Note: the PDK is modified. The flow below ran on IHP SG13G2 with a modified .lib file, in which the cells' delays, pin capacitances and power were randomly rescaled. The results are therefore not those of the original IHP SG13G2. The other PDK files (.lef, .gds, wire RC) are unchanged.

### config.mk
export PLATFORM = ihp-sg13g2
export DESIGN_NAME = spi_module
export DESIGN_NICKNAME = d
export VERILOG_FILES = /design/src/rtl/spi_pkg.sv /design/src/rtl/spi_clk_gen.sv /design/src/rtl/spi_module.sv
export SDC_FILE = /design/constraint.sdc
export NUM_CORES = 1
export LEC_CHECK = 0
export ABC_AREA = 1
export BUFFER_PORTS_ARGS = -buffer_cell sg13g2_buf_2
export CORE_MARGIN = 20
export CORE_UTILIZATION = 38
export DETAILED_ROUTE_END_ITERATION = 16
export GPL_ROUTABILITY_DRIVEN = 0
export LIB_FILES = /design/modified/sg13g2_stdcell_typ_1p20V_25C.lib
export PLACE_DENSITY = 0.61
export SLEW_MARGIN = 25
export SYNTH_ARGS = -nofsm -noshare
export SYNTH_HDL_FRONTEND = slang
export SYNTH_SLANG_ARGS = --single-unit
### constraint.sdc
create_clock -name clk -period 1.5 [get_ports clk]
set_input_delay 0.3 -clock clk [delete_from_list [all_inputs] [get_ports clk]]
set_output_delay 0.3 -clock clk [all_outputs]
set_load 0.02 [all_outputs]
### src/rtl/spi_pkg.sv
// Shared types and widths for the mode-0 SPI master.
// SPI_LSB_FIRST_EN selects LSB-first framing in spi_module.
package spi_pkg;

    typedef enum logic [1:0] {
        IDLE,
        SETUP,
        SHIFT,
        END
    } state_t;

    localparam int DEF_DATA_WIDTH = 24;
    localparam int CNT_W = $clog2(DEF_DATA_WIDTH) + 1;
    localparam int DIV_W = 16;

endpackage

### src/rtl/spi_clk_gen.sv
// sck divider for the SPI master: toggles sck every CLK_DIV cycles
// while enabled and flags the edge being produced with a strobe.
module spi_clk_gen
    import spi_pkg::*;
#(
    parameter int CLK_DIV = 1
) (
    input  logic clk,
    input  logic rst,
    input  logic en,
    output logic sck,
    output logic rise,
    output logic fall
);

    logic [DIV_W-1:0] cnt;
    logic             tick;

    assign tick = cnt == DIV_W'(CLK_DIV - 1);
    // Strobes mark the edge on which sck itself changes.
    assign rise = en && tick && !sck;
    assign fall = en && tick && sck;

    always_ff @(posedge clk) begin
        if (rst || !en) begin
            cnt <= '0;
            sck <= 1'b0;
        end else if (tick) begin
            cnt <= '0;
            sck <= ~sck;
        end else begin
            cnt <= cnt + 1'b1;
        end
    end

endmodule

### src/rtl/spi_module.sv
// Single-word full-duplex SPI master, mode 0, MSB first by default.
// Define SPI_LSB_FIRST_EN to shift LSB first on both mosi and miso.
module spi_module
    import spi_pkg::*;
#(
    parameter int DATA_WIDTH = DEF_DATA_WIDTH,
    parameter int CLK_DIV    = 1
) (
    input  logic                  clk,
    input  logic                  rst,
    input  logic                  sdo_valid_i,
    output logic                  sdo_ready_o,
    input  logic [DATA_WIDTH-1:0] sdo_data_i,
    output logic                  sdi_valid_o,
    input  logic                  sdi_ready_i,
    output logic [DATA_WIDTH-1:0] sdi_data_o,
    output logic                  sck_o,
    output logic                  cs_n_o,
    output logic                  mosi_o,
    input  logic                  miso_i
);

    state_t state, state_nx;

    logic [DATA_WIDTH-1:0] tx_sr, rx_sr;
    logic [DATA_WIDTH-1:0] tx_shift, rx_shift;
    logic [CNT_W-1:0]      bit_cnt;
    logic [DIV_W-1:0]      cnt;
    logic                  tx_first, tx_next;
    logic                  cnt_done, last_bit;
    logic                  accept, done;
    logic                  rise, fall;

`ifdef SPI_LSB_FIRST_EN
    assign tx_first = sdo_data_i[0];
    assign tx_next  = tx_sr[1];
    assign tx_shift = tx_sr >> 1;
    assign rx_shift = {miso_i, rx_sr[DATA_WIDTH-1:1]};
`else
    assign tx_first = sdo_data_i[DATA_WIDTH-1];
    assign tx_next  = tx_sr[DATA_WIDTH-2];
    assign tx_shift = tx_sr << 1;
    assign rx_shift = {rx_sr[DATA_WIDTH-2:0], miso_i};
`endif

    assign cnt_done = cnt == DIV_W'(CLK_DIV - 1);
    assign last_bit = bit_cnt == CNT_W'(DATA_WIDTH - 1);
    assign accept   = state == IDLE && sdo_valid_i && sdo_ready_o;
    assign done     = state == END && cnt_done;

    spi_clk_gen #(
        .CLK_DIV(CLK_DIV)
    ) u_clk_gen (
        .clk (clk),
        .rst (rst),
        .en  (state == SHIFT),
        .sck (sck_o),
        .rise(rise),
        .fall(fall)
    );

    always_ff @(posedge clk) begin
        if (rst) state <= IDLE;
        else     state <= state_nx;
    end

    always_comb begin
        state_nx = state;
        unique case (state)
            IDLE:  if (accept) state_nx = SETUP;
            SETUP: if (cnt_done) state_nx = SHIFT;
            SHIFT: if (fall && last_bit) state_nx = END;
            END:   if (cnt_done) state_nx = IDLE;
        endcase
    end

    always_ff @(posedge clk) begin
        if (rst) begin
            sdo_ready_o <= 1'b1;
            cs_n_o      <= 1'b1;
            mosi_o      <= 1'b0;
            sdi_valid_o <= 1'b0;
            sdi_data_o  <= '0;
            tx_sr       <= '0;
            rx_sr       <= '0;
            bit_cnt     <= '0;
            cnt         <= '0;
        end else begin
            // cnt times SETUP and END; it restarts on every state change
            cnt         <= (state_nx != state) ? '0 : cnt + 1'b1;
            sdo_ready_o <= state_nx == IDLE;
            cs_n_o      <= state_nx == IDLE;
            if (accept) begin
                tx_sr   <= sdo_data_i;
                mosi_o  <= tx_first;
                rx_sr   <= '0;
                bit_cnt <= '0;
            end
            if (rise) rx_sr <= rx_shift;
            if (fall) begin
                bit_cnt <= bit_cnt + 1'b1;
                if (!last_bit) begin
                    tx_sr  <= tx_shift;
                    mosi_o <= tx_next;
                end
            end
            // A completing frame wins over a consumer draining the old word
            if (done) begin
                sdi_valid_o <= 1'b1;
                sdi_data_o  <= rx_sr;
            end else if (sdi_ready_i) begin
                sdi_valid_o <= 1'b0;
            end
        end
    end

endmodule

### ihp-sg13g2_excerpts/config.mk
# From ihp-sg13g2/config.mk (excerpt)
# The design's config.mk overrides what is set with ?=.
export DONT_USE_CELLS += \
sg13g2_lgcp_1 \
sg13g2_sighold \
sg13g2_slgcp_1 \
sg13g2_dfrbp_2
export IO_PLACER_V ?= Metal2
export IO_PLACER_H ?= Metal3
export MIN_ROUTING_LAYER    ?= Metal2
export MAX_ROUTING_LAYER    ?= Metal5
### ihp-sg13g2_excerpts/tech.lef
# From ihp-sg13g2/lef/sg13g2_tech.lef (excerpt)
LAYER Metal1
  TYPE ROUTING ;
  DIRECTION HORIZONTAL ;
  PITCH 0.42 ;
  WIDTH 0.16 ;
END Metal1
LAYER Metal2
  TYPE ROUTING ;
  DIRECTION VERTICAL ;
  PITCH 0.48 ;
  WIDTH 0.20 ;
END Metal2
LAYER Metal3
  TYPE ROUTING ;
  DIRECTION HORIZONTAL ;
  PITCH 0.42 ;
  WIDTH 0.20 ;
END Metal3
LAYER Metal4
  TYPE ROUTING ;
  DIRECTION VERTICAL ;
  PITCH 0.48 ;
  WIDTH 0.20 ;
END Metal4
LAYER Metal5
  TYPE ROUTING ;
  DIRECTION HORIZONTAL ;
  PITCH 0.42 ;
  WIDTH 0.20 ;
END Metal5
# From ihp-sg13g2/lef/sg13g2_stdcell.lef (excerpt)
SITE CoreSite
  CLASS CORE ;
  SIZE 0.48 BY 3.78 ;
END CoreSite
### ihp-sg13g2_excerpts/setRC.tcl
# From ihp-sg13g2/setRC.tcl (excerpt)
# kohm/um and pF/um, for estimates until the routed wires are extracted.
set_layer_rc -layer Metal2 -resistance 2.53519E-03 -capacitance 1.69121E-04
set_layer_rc -layer Metal3 -resistance 1.54329E-03 -capacitance 1.82832E-04
set_layer_rc -layer Metal4 -resistance 6.31424E-04 -capacitance 1.66454E-04
set_layer_rc -layer Metal5 -resistance 6.84051E-04 -capacitance 8.57431E-05
set_wire_rc -signal -resistance 2.07259E-03 -capacitance 1.73072E-04
set_wire_rc -clock -resistance 2.48603E-03 -capacitance 1.44812E-04
### ihp-sg13g2_excerpts/modified/cells.lib
/* modified .lib: these are not the original PDK's values */
/* Excerpt of the modified library that the flow read. It holds, for a selection of cell families,
   the type with the most instances after synthesis (run 1). It also covers part of the worst setup
   path after synthesis (run 1). Delay tables are given for some arcs of that path, cut to the rows
   and columns near its slews and loads. Further tables are examples, with their first few index
   points only. Everything else is left out. */
/* /design/modified/sg13g2_stdcell_typ_1p20V_25C.lib (modified) */
library (sg13g2_stdcell_typ_1p20V_25C) {
  delay_model : table_lookup;
  capacitive_load_unit (1,pf);
  leakage_power_unit : "1pW";
  time_unit : "1ns";
  voltage_unit : "1V";
  input_threshold_pct_fall : 50;
  input_threshold_pct_rise : 50;
  nom_voltage : 1.2;
  output_threshold_pct_fall : 50;
  output_threshold_pct_rise : 50;
  slew_lower_threshold_pct_fall : 20;
  slew_lower_threshold_pct_rise : 20;
  slew_upper_threshold_pct_fall : 80;
  slew_upper_threshold_pct_rise : 80;
  power_lut_template (POWER_7x7ds1) {
    variable_1 : input_transition_time;
    variable_2 : total_output_net_capacitance;
  }
  lu_table_template (TIMING_DELAY_7x7ds1) {
    variable_1 : input_net_transition;
    variable_2 : total_output_net_capacitance;
  }
  power_lut_template (passive_POWER_7x1ds1) {
    variable_1 : input_transition_time;
  }
  cell (sg13g2_a22oi_1) {
    area : 10.8486;
    cell_leakage_power : 168.027;
    pin (Y) {
      direction : "output";
      function : "!((A1*A2)+(B1*B2))";
      max_capacitance : 0.3;
      timing () {
        related_pin : "A1";
        timing_sense : negative_unate;
        timing_type : combinational;
        cell_rise (TIMING_DELAY_7x7ds1) {
          index_1 ("0.0186, 0.0966, 0.174");
          index_2 ("0.001, 0.0234");
          values ( \
            "0.0659719, 0.226371", \
            "0.100074, 0.267004", \
            "0.120354, 0.300826" \
          );
        }
      }
      internal_power () {
        related_pin : "B2";
        rise_power (POWER_7x7ds1) {
          index_1 ("0.0186, 0.0966, 0.174");
          index_2 ("0.001, 0.0234, 0.039");
          values ( \
            "0.00281697, 0.00308297, 0.00307013", \
            "0.0025287, 0.00283682, 0.00290259", \
            "0.00258575, 0.00281569, 0.0028064" \
          );
        }
      }
    }
    pin (A1) {
      direction : "input";
      capacitance : 0.00372433;
    }
    pin (A2) {
      direction : "input";
      capacitance : 0.00371483;
    }
    pin (B1) {
      direction : "input";
      capacitance : 0.00364544;
    }
    pin (B2) {
      direction : "input";
      capacitance : 0.00361847;
    }
  }
  cell (sg13g2_buf_1) {
    area : 7.2576;
    cell_leakage_power : 165.475;
    pin (X) {
      direction : "output";
      function : "A";
      max_capacitance : 0.3;
    }
    pin (A) {
      direction : "input";
      capacitance : 0.00228602;
    }
  }
  cell (sg13g2_buf_2) {
    area : 9.072;
    pin (X) {
      direction : "output";
      function : "A";
      max_capacitance : 0.6;
      timing () {
        related_pin : "A";
        timing_sense : positive_unate;
        timing_type : combinational;
        cell_fall (TIMING_DELAY_7x7ds1) {
          index_1 ("0.0186, 0.0966, 0.174");
          index_2 ("0.001, 0.0468");
          values ( \
            "0.0787515, 0.158113", \
            "0.125554, 0.206592", \
            "0.156325, 0.23982" \
          );
        }
      }
    }
    pin (A) {
      direction : "input";
      capacitance : 0.00264545;
    }
  }
  cell (sg13g2_dfrbpq_1) {
    area : 48.9888;
    cell_leakage_power : 413.518;
    pin (Q) {
      direction : "output";
      function : "IQ";
      max_capacitance : 0.3;
      timing () {
        related_pin : "CLK";
        timing_sense : non_unate;
        timing_type : rising_edge;
        cell_rise (TIMING_DELAY_7x7ds1) {
          index_1 ("0.0186, 0.0966");
          index_2 ("0.001, 0.0234");
          values ( \
            "0.154749, 0.21934", \
            "0.191944, 0.257105" \
          );
        }
      }
    }
    pin (CLK) {
      direction : "input";
      capacitance : 0.00324053;
      internal_power () {
        rise_power (passive_POWER_7x1ds1) {
          index_1 ("0.0186, 0.0966");
          values ( \
            "0.0106049, 0.0102341" \
          );
        }
      }
    }
    pin (D) {
      direction : "input";
      capacitance : 0.00166096;
    }
    pin (RESET_B) {
      direction : "input";
      capacitance : 0.00595139;
    }
    ff (IQ,IQN) {
      clear : "RESET_B'";
      clocked_on : "CLK";
      next_state : "D";
    }
  }
  cell (sg13g2_inv_1) {
    area : 5.4432;
    cell_leakage_power : 57.3329;
    pin (Y) {
      direction : "output";
      function : "!(A)";
      max_capacitance : 0.3;
      timing () {
        related_pin : "A";
        timing_sense : negative_unate;
        timing_type : combinational;
        cell_rise (TIMING_DELAY_7x7ds1) {
          index_1 ("0.0186, 0.0966");
          index_2 ("0.001, 0.0234, 0.039");
          values ( \
            "0.0273511, 0.112913, 0.170422", \
            "0.0529784, 0.169414, 0.229215" \
          );
        }
      }
    }
    pin (A) {
      direction : "input";
      capacitance : 0.00326889;
    }
  }
  cell (sg13g2_nand3_1) {
    area : 9.072;
    cell_leakage_power : 97.647;
    pin (Y) {
      direction : "output";
      function : "!(A*B*C)";
      max_capacitance : 0.3;
    }
    pin (A) {
      direction : "input";
      capacitance : 0.00331174;
    }
    pin (B) {
      direction : "input";
      capacitance : 0.00346091;
    }
    pin (C) {
      direction : "input";
      capacitance : 0.00342605;
    }
  }
  cell (sg13g2_nand4_1) {
    area : 10.8864;
    pin (Y) {
      direction : "output";
      function : "!(A*B*C*D)";
      max_capacitance : 0.3;
      timing () {
        related_pin : "A";
        timing_sense : negative_unate;
        timing_type : combinational;
        cell_fall (TIMING_DELAY_7x7ds1) {
          index_1 ("0.0186, 0.0966");
          index_2 ("0.001, 0.0234, 0.039");
          values ( \
            "0.0559994, 0.231486, 0.351541", \
            "0.0816181, 0.264111, 0.384616" \
          );
        }
      }
    }
    pin (A) {
      direction : "input";
      capacitance : 0.00330168;
    }
    pin (B) {
      direction : "input";
      capacitance : 0.00346189;
    }
    pin (C) {
      direction : "input";
      capacitance : 0.00348343;
    }
    pin (D) {
      direction : "input";
      capacitance : 0.00344924;
    }
  }
  cell (sg13g2_nor2_1) {
    area : 7.2576;
    cell_leakage_power : 69.6557;
    pin (Y) {
      direction : "output";
      function : "!(A+B)";
      max_capacitance : 0.3;
      timing () {
        related_pin : "B";
        timing_sense : negative_unate;
        timing_type : combinational;
        cell_rise (TIMING_DELAY_7x7ds1) {
          index_1 ("0.0186, 0.0966, 0.174");
          index_2 ("0.001, 0.0234, 0.039");
          values ( \
            "0.0297727, 0.141023, 0.216701", \
            "0.0489874, 0.170678, 0.24644", \
            "0.0593663, 0.198617, 0.27546" \
          );
        }
      }
      internal_power () {
        related_pin : "B";
        rise_power (POWER_7x7ds1) {
          index_1 ("0.0186, 0.0966, 0.174");
          index_2 ("0.001, 0.0234, 0.039");
          values ( \
            "0.00152439, 0.00180951, 0.00181122", \
            "0.00146746, 0.00163666, 0.0016609", \
            "0.00157262, 0.00162156, 0.00163455" \
          );
        }
      }
    }
    pin (A) {
      direction : "input";
      capacitance : 0.00334475;
    }
    pin (B) {
      direction : "input";
      capacitance : 0.00321097;
    }
  }
  cell (sg13g2_nor2b_1) {
    area : 9.072;
    pin (Y) {
      direction : "output";
      function : "!(A+!B_N)";
      max_capacitance : 0.3;
      timing () {
        related_pin : "A";
        timing_sense : negative_unate;
        timing_type : combinational;
        cell_rise (TIMING_DELAY_7x7ds1) {
          index_1 ("0.0186, 0.0966, 0.174");
          index_2 ("0.001, 0.0234, 0.039");
          values ( \
            "0.0296705, 0.141194, 0.216935", \
            "0.0489334, 0.170822, 0.24666", \
            "0.0593177, 0.198914, 0.275948" \
          );
        }
      }
    }
    pin (A) {
      direction : "input";
      capacitance : 0.00321583;
    }
    pin (B_N) {
      direction : "input";
      capacitance : 0.00249252;
    }
  }
  cell (sg13g2_nor3_1) {
    area : 9.072;
    pin (Y) {
      direction : "output";
      function : "!(A+B+C)";
      max_capacitance : 0.3;
      timing () {
        related_pin : "C";
        timing_sense : negative_unate;
        timing_type : combinational;
        cell_rise (TIMING_DELAY_7x7ds1) {
          index_1 ("0.0186, 0.0966");
          index_2 ("0.001, 0.0234");
          values ( \
            "0.0461748, 0.214959", \
            "0.0671395, 0.239669" \
          );
        }
      }
    }
    pin (A) {
      direction : "input";
      capacitance : 0.00331208;
    }
    pin (B) {
      direction : "input";
      capacitance : 0.00332449;
    }
    pin (C) {
      direction : "input";
      capacitance : 0.00318864;
    }
  }
  cell (sg13g2_o21ai_1) {
    area : 9.072;
    cell_leakage_power : 115.242;
    pin (Y) {
      direction : "output";
      function : "!((A1+A2)*B1)";
      max_capacitance : 0.3;
      timing () {
        related_pin : "A2";
        timing_sense : negative_unate;
        timing_type : combinational;
        cell_fall (TIMING_DELAY_7x7ds1) {
          index_1 ("0.0186, 0.0966");
          index_2 ("0.001, 0.0234");
          values ( \
            "0.0412885, 0.140357", \
            "0.0656939, 0.177178" \
          );
        }
      }
    }
    pin (A1) {
      direction : "input";
      capacitance : 0.00374242;
    }
    pin (A2) {
      direction : "input";
      capacitance : 0.00370807;
    }
    pin (B1) {
      direction : "input";
      capacitance : 0.00356269;
    }
  }
  cell (sg13g2_tiehi) {
    area : 7.2576;
    cell_leakage_power : 72.5826;
    pin (L_HI) {
      direction : "output";
      function : "1";
    }
  }
  cell (sg13g2_xnor2_1) {
    area : 14.5152;
    cell_leakage_power : 282.412;
    pin (Y) {
      direction : "output";
      function : "!(A^B)";
      max_capacitance : 0.3;
      timing () {
        related_pin : "A";
        timing_sense : non_unate;
        timing_type : combinational;
        cell_rise (TIMING_DELAY_7x7ds1) {
          index_1 ("0.0186, 0.0966, 0.174");
          index_2 ("0.001, 0.0234, 0.039");
          values ( \
            "0.0614676, 0.210649, 0.312272", \
            "0.0925897, 0.246999, 0.349033", \
            "0.111923, 0.278395, 0.381311" \
          );
        }
      }
    }
    pin (A) {
      direction : "input";
      capacitance : 0.00736454;
    }
    pin (B) {
      direction : "input";
      capacitance : 0.00666569;
    }
  }
}
The following results are with the modified .lib, not the original.
### Use of the excerpt's cells after synthesis (run 1)

Instances and area:

| cell | count | area (um2) |
|---|---|---|
| dfrbpq_1 | 115 | 5633.7 |
| nor2_1 | 80 | 580.6 |
| inv_1 | 64 | 348.4 |
| a22oi_1 | 52 | 564.1 |
| nor3_1 | 37 | 335.7 |
| nand3_1 | 31 | 281.2 |
| o21ai_1 | 28 | 254.0 |
| buf_1 | 20 | 145.2 |
| buf_2 | 9 | 81.6 |
| nor2b_1 | 5 | 45.4 |
| nand4_1 | 4 | 43.5 |
| xnor2_1 | 1 | 14.5 |
| tiehi | 1 | 7.3 |
| other types (12) | 94 | 976.1 |
| total | 541 | 9311.3 |

### Worst setup path after synthesis (run 1), arc by arc

No wires, ideal clock.

| launch | value |
|---|---|
| path kind | register to register |
| clock arrival at the launching flip-flop | 0.0000 ns |

Arcs:

| cell | arc | edge in and out | slew at the input (ns) | fanout | load (pF) | arc delay (ns) |
|---|---|---|---|---|---|---|
| dfrbpq_1 | CLK->Q | rise->rise | 0.0000 | 4 | 0.0142 | 0.1840 |
| nand2_1 | A->Y | rise->fall | 0.0673 | 3 | 0.0100 | 0.0851 |
| nor2b_1 | A->Y | fall->rise | 0.0734 | 3 | 0.0106 | 0.0940 |
| nand4_1 | A->Y | rise->fall | 0.0941 | 2 | 0.0096 | 0.1510 |
| nor3_1 | B->Y | fall->rise | 0.1450 | 2 | 0.0066 | 0.1329 |
| nor3_1 | C->Y | rise->fall | 0.1106 | 2 | 0.0062 | 0.0566 |
| nor2_1 | B->Y | fall->rise | 0.0381 | 1 | 0.0039 | 0.0494 |
| o21ai_1 | A2->Y | rise->fall | 0.0463 | 1 | 0.0026 | 0.0574 |
| buf_2 | A->X | fall->fall | 0.0596 | 7 | 0.0278 | 0.1502 |
| buf_2 | A->X | fall->fall | 0.0713 | 10 | 0.0311 | 0.1632 |
| nor3_1 | C->Y | fall->rise | 0.0776 | 1 | 0.0016 | 0.0670 |

| at the end point | value |
|---|---|
| arrival | 1.1908 ns |
| required time | 1.3729 ns |
| setup slack | 0.1821 ns |

The following results are with the modified .lib, not the original.
==> run_results.csv, run 1 <==
group,metric,value,unit
global_routing,grt_max_degree,17,
finish,final_layout_size_suffix_gt1_share,22.7,%
floorplan,row_count,40,
finish,regArea,5650,um^2
logic_synthesis,syn_area,9310,um^2
floorplan,die_h,197,um
finish,instances_no_fill,834,
logic_synthesis,yosys.area.top_type_share,60.5,%
sta,hold_viol_final,0,
logic_synthesis,synthTopCellsByCount,"dfrbpq_1 (115), nor2_1 (80), inv_1 (64)",
setup_path,worstPathRequired,1860,ps
route,initialDrtViolationCount,222,
setup_path,regToRegSetupSlack,-30,ps
sta,finClkSkew,7.43,ps
clocking,clkTransAtPathRegs,30,ps
sta,worstMarginPinSlew,360,ps
finish,multi_input_area,3060,um^2
route,dr.pass1.iters,4,
finish,nNetsFinal,852,
logic_synthesis,syn_inst,541,
setup_path,crit_arrival,1890,ps
sta,finalCriticalPeriod,1530,ps
hold_path,worstHoldEndpoint,"sdi_valid_o",
floorplan,ios,58,
logic_synthesis,yosys.area.top_type,"dfrbpq_1",
global_routing,grt-ovfl-total,0,
power_and_ir_drop,p_per_area,689,nW/um^2
clocking,cts_tree,"done",
sta,timing.slew.headroom,85.6,%
sta,rsz0062_at_grt,"true",
logic_synthesis,avgSynthCellArea,17.2,um^2
logic_synthesis,synth_flop_cell,"dfrbpq_1",
clocking,clk_latency,490,ps
clocking,h-tree-depth,5,
route,drt-vias-per-instance,5.27,
setup_path,slowest_delay,200,ps
global_routing,antenna_found_initial,0,
hold_path,hold_path.class,"in2reg",
route,wl_metal4,493,um
setup_path,crit_buf_inv,1,
sta,finalWorstSetupSlack,-26.2,ps
clocking,cts_buffer_depth,3,
route,drt-wirelength-per-cell,20.1,um
finish,final_area,13000,um^2
setup_path,crit_chain,"buf_2 -> nand2_2 -> nor3_2 -> nand3_1 -> nor3_2 -> nand3_1 -> nor3_2 -> nand3_1 -> nor2_2 -> nor2_1 -> nor3_2",
place,placed_area,11000,um^2
sta,slew_violations,0,
finish,area_growth_syn_to_layout,39.8,%
global_routing,grt_pass1_vias,4453,
finish,fillers,1278,
sta,holdWs,71.2,ps
logic_synthesis,synth_area_leaders,"dfrbpq_1 (61%), nor2_1 (6.2%), a22oi_1 (6.1%), a21oi_1 (4.9%), inv_1 (3.7%)",
setup_path,critical_path.top_delay_family,"simple AND/OR/NAND/NOR gates",
place,port-buffer-count,57,
power_and_ir_drop,power,8.97,mW
route,routed-wl-metal3,7.28,mm
setup_path,critPathKind,"reg2reg",
hold_path,holdPathStages,4,
place,placedCellCount,745,
setup_path,cp_slowest_cell,"nand3_1",
setup_path,rr_worst_depth,11,
global_routing,grt_pass1_wl,27.0,mm
hold_path,min_from,"sdi_ready_i",
power_and_ir_drop,ir_drop,16.8,mV
finish,num_antenna_cells,0,
power_and_ir_drop,p_leak,920,nW
sta,totalNegativeSetupSlack,-26.2,ps
logic_synthesis,ys_seq_elements,115,
floorplan,core-area,23600,um^2
setup_path,end_kind,"flip-flop",
run_status,failed_checks,"fanout limit, setup timing",
route,wirelength_metal2,8.98,mm
setup_path,r2r-end,"cnt[15]",
setup_path,worst_setup_path_start_kind,"flip-flop",
place,dp_hpwl,12.0,mm
clocking,cts_root_buf,"buf_8",
sta,setup_viol,1,
setup_path,crit_top_cell,"nor3_2",
logic_synthesis,ys_warn_count,1,
logic_synthesis,yosysUniqueCellTypes,25,
clocking,numCtsBuffers,49,
route,drc,0,
logic_synthesis,ys_seq_area_share,60.5,%
setup_path,r2r_start,"cnt[0]",
sta,period_share,102,%
route,via_count,4394,
run,max-cap-violations,0,
run_status,status,"complete, but fails checks",
floorplan,start_util,39.5,%
logic_synthesis,post-synth-top-count-cell,"dfrbpq_1",
floorplan,nWellTaps,0,
sta,drv_fanout,1,
route,drt-total-wl,16.8,mm
route,detail-route-antenna-nets,0,
floorplan,fp.dieW,197,um
clocking,clock_sinks,115,
sta,clock.fmax,0.655,GHz
floorplan,die_area,38600,um^2
setup_path,crit_fanout,4,
global_routing,grt_usage,5.87,%
==> routing by layer <==
metal   up-vias  GRT usage [%]  part of all wire (%)
Metal1     2414              -                     -
Metal2     1896           14.2                    54
Metal3       84           9.76                    43
Metal4        0              0                   2.9
Metal5        -              0                     0
==> state kept, by name, summed over array words and instances (netlist names) <==
name / flops
sdi_data_o: 24
u_clk_gen.cnt: 16
cs_n_o: 1
mosi_o: 1
cnt: 16
sdi_valid_o: 1
state: 2
rx_sr: 24
tx_sr: 23
bit_cnt: 6
u_clk_gen.sck: 1
==> placed cells by master, fill, tap and decap left out, drive strengths merged, types with 8 or more instances in the layout <==
cell and count:
buf 199, tiehi 115, dfrbpq 115, nor2 83, inv 83, a22oi 52
a21oi 50, nor3 45, nand3 31, o21ai 28, nand2 13, nor4 8
==> tightest hold or removal path, cell delays in order <==
cell and delay [ps]:
buf_2 70, inv_1 40, a21oi_1 90, nor2_1 30
==> worst max-delay path by stage <==
stage,startpoint,endpoint,depth (start not counted)
floorplan,bit_cnt[0],cnt[10],10
global placement,u_clk_gen.cnt[0],tx_sr[19],10
detailed placement,u_clk_gen.cnt[0],tx_sr[19],10
CTS,cnt[0],cnt[15],11
global route,cnt[0],cnt[15],11
finish,cnt[0],cnt[15],11
==> report_power, final <==
group | internal, mW | switching (mW) | total, mW
logic | 0.364 | 0.705 | 1.07
registers | 4.29 | 0.106 | 4.40
clock network | 2.23 | 1.27 | 3.50
total | 6.89 | 2.08 | 8.97
==> through the flow <==
stage	util, %	setup WS (ps)
4_1_cts	53.5	12.3
3_5_place_dp	46.7	-28.9
5_1_grt	55.2	-117
3_3_place_gp	46.7	47.5
2_1_floorplan	-	182
6_report	55.2	-26.2
==> logic make-up after synthesis <==
kind of cell              count (synthesis)  synth area share, %
DFF                                     115                 60.5
other                                     1               0.0779
buffers and inverters                   104                 7.66
and+or+nand+nor                         189                 17.8
AOI/OAI and AO/OA                       130                 13.7
xor gates and xnor gates                  2                0.312
==> area by class of cell <==
class	count	area share, %
flip-flops and latches	115	43.4
multi-input cells	321	23.5
inverters	70	3.12
clock inverters	13	0.543
repair buffers	151	11.5
tie cells	115	6.41
clock buffers	49	11.5
==> repair_timing <==
item | 4_1_cts | 5_1_grt
hold endpoints to repair | 1 | 0
hold buffers | 1 | 0
endpoints found under the setup margin | 8 | 64
pin swaps | 1 | 18
cloned | 0 | 0
setup buffers | 1 | 26
resized for setup | 2 | 49
Power figures use the tool's default switching activity.
==> inputs of run 2 (changes only) <==
CORE_UTILIZATION = 45   (was 38)
PLACE_DENSITY = 0.7   (was 0.61)
RECOVER_POWER = 100   (was unset)
The following results are with the modified .lib, not the original.
==> run_results.csv, run 2 (synthesis results as in run 1) <==
group,metric,value,unit
finish,final_layout_size_suffix_gt1_share,21.2,%
clocking,cts_root_buf,"buf_8",
floorplan,die_h,184,um
finish,num_antenna_cells,0,
finish,nNetsFinal,839,
sta,finClkSkew,7.38,ps
finish,top_regs,"rx_sr: 24 flops, sdi_data_o: 24 flops, tx_sr: 23 flops",
global_routing,grt_pass1_vias,4374,
setup_path,end_kind,"flip-flop",
sta,setup_viol,0,
power_and_ir_drop,clockPowerShare,39.7,%
power_and_ir_drop,power,8.95,mW
run_status,failed_checks,"fanout limit",
sta,rsz0062_at_grt,"true",
sta,period_share,98.1,%
floorplan,fp.dieW,184,um
place,placed_area,10900,um^2
clocking,clk_latency,490,ps
route,drt-vias-per-instance,5.32,
power_and_ir_drop,ir_drop,21.8,mV
place,placedCellCount,738,
route,detail-route-antenna-nets,0,
sta,hold_viol_final,0,
global_routing,grt_usage,6.75,%
setup_path,worstPathRequired,1870,ps
global_routing,antenna_found_initial,0,
finish,layout.cells.most_common_list,"tiehi (115), dfrbpq_1 (110), inv_1 (77), nor2_1 (77), buf_2 (72)",
clocking,clock_sinks,115,
sta,timing.slew.headroom,88.7,%
finish,area_growth_syn_to_layout,37.2,%
clocking,clkTransAtPathRegs,30,ps
finish,instances_no_fill,821,
route,drt-total-wl,17.1,mm
route,via_count,4366,
sta,worstMarginPinSlew,284,ps
route,wirelength_metal2,9.28,mm
global_routing,grt_max_degree,17,
sta,slew_violations,0,
power_and_ir_drop,combPwrFrac,11.2,%
power_and_ir_drop,switching_share,23.6,%
floorplan,die_area,33800,um^2
power_and_ir_drop,pwr-share-seq,49.1,%
finish,final_area,12800,um^2
setup_path,critPathKind,"reg2reg",
route,wl_metal4,454,um
route,dr.pass1.iters,4,
power_and_ir_drop,netSwitchingPower,2.12,mW
place,port-buffer-count,57,
run_status,status,"complete, but fails checks",
sta,drv_fanout,1,
clocking,h-tree-depth,5,
floorplan,nWellTaps,0,
setup_path,regToRegSetupSlack,30,ps
route,routed-wl-metal3,7.35,mm
finish,fillers,988,
setup_path,crit_arrival,1840,ps
finish,final_common_cell,"tiehi",
place,dp_hpwl,11.8,mm
floorplan,ios,58,
sta,clock.fmax,0.680,GHz
route,drc,0,
hold_path,hold_path.class,"in2reg",
setup_path,worst_setup_path_start_kind,"flip-flop",
sta,finalWorstSetupSlack,29.1,ps
sta,finalCriticalPeriod,1470,ps
run,max-cap-violations,0,
clocking,numCtsBuffers,49,
floorplan,core-area,20100,um^2
route,drt-wirelength-per-cell,20.8,um
floorplan,row_count,37,
setup_path,crit_fanout,6,
sta,totalNegativeSetupSlack,0,ps
floorplan,start_util,46.4,%
power_and_ir_drop,p_leak,666,nW
global_routing,grt-ovfl-total,0,
route,initialDrtViolationCount,219,
clocking,cts_tree,"done",
place,dp_slack,-23.6,ps
power_and_ir_drop,internal-power,6.84,mW
global_routing,grt_pass1_wl,26.6,mm
power_and_ir_drop,p_per_area,701,nW/um^2
route,highest_layer,"Metal4",
clocking,cts_buffer_depth,3,
==> run 2: final timing paths <==
kind                            cells past startpoint         end   start
worst max-delay path                               10     cnt[15]  cnt[0]
worst min-delay path                                2  bit_cnt[5]     rst
worst max register to register                     10     cnt[15]  cnt[0]
worst min register to register                      1      cnt[0]  cnt[0]
==> run 2: metrics by stage <==
| step | hold slack, ps | util [%] |
|---|---|---|
| 4_1_cts | 2.81 | 62.3 |
| 3_5_place_dp | 275 | 54.4 |
| 5_1_grt | 2.67 | 63.6 |
| 6_report | 21.0 | 63.6 |
| 2_1_floorplan | 255 | - |
| 3_3_place_gp | 268 | 54.4 |
==> run 2: critical path: stages (launching register included) <==
cell	delay (ps)
dfrbpq_2	200
nor2_2	60
inv_1	60
nor3_1	110
nand4_1	160
buf_4	160
nor3_2	90
nor2_1	40
o21ai_1	200
buf_2	230
nor3_2	50
==> run 2: what timing repair did <==
item	in CTS	in global routing
resized for setup	1	23
pin swaps	0	14
setup buffers	0	20
hold endpoints to repair	1	0
hold buffers	1	0
endpoints found under the setup margin	2	71
==> run 2: final cells by class <==
class | instances | area (um^2) | share of cell area [%]
inverters | 70 | 396 | 3.10
clock inverters | 13 | 70.8 | 0.554
clock buffers | 49 | 1500 | 11.8
multi-input cells | 321 | 3030 | 23.7
repair buffers | 138 | 1300 | 10.2
flip-flops and latches | 115 | 5640 | 44.2
tie cells | 115 | 835 | 6.53
==> run 2: power groups by stage <==
stage          clock (mW)  sequential (mW)  combinational (mW)
6_report             3.55             4.39                1.00
4_1_cts              3.60             4.39               0.948
5_1_grt              3.77             4.41                1.11
3_3_place_gp            0             4.42               0.914
2_1_floorplan           0             4.43               0.631
3_5_place_dp            0             4.43               0.936
==> run 2: metal layers <==
| layer | GRT usage (%) | vias to the layer above |
|---|---|---|
| Metal1 | - | 2369 |
| Metal4 | 0 | 0 |
| Metal2 | 17.4 | 1915 |
| Metal5 | 0 | - |
| Metal3 | 10.4 | 82 |
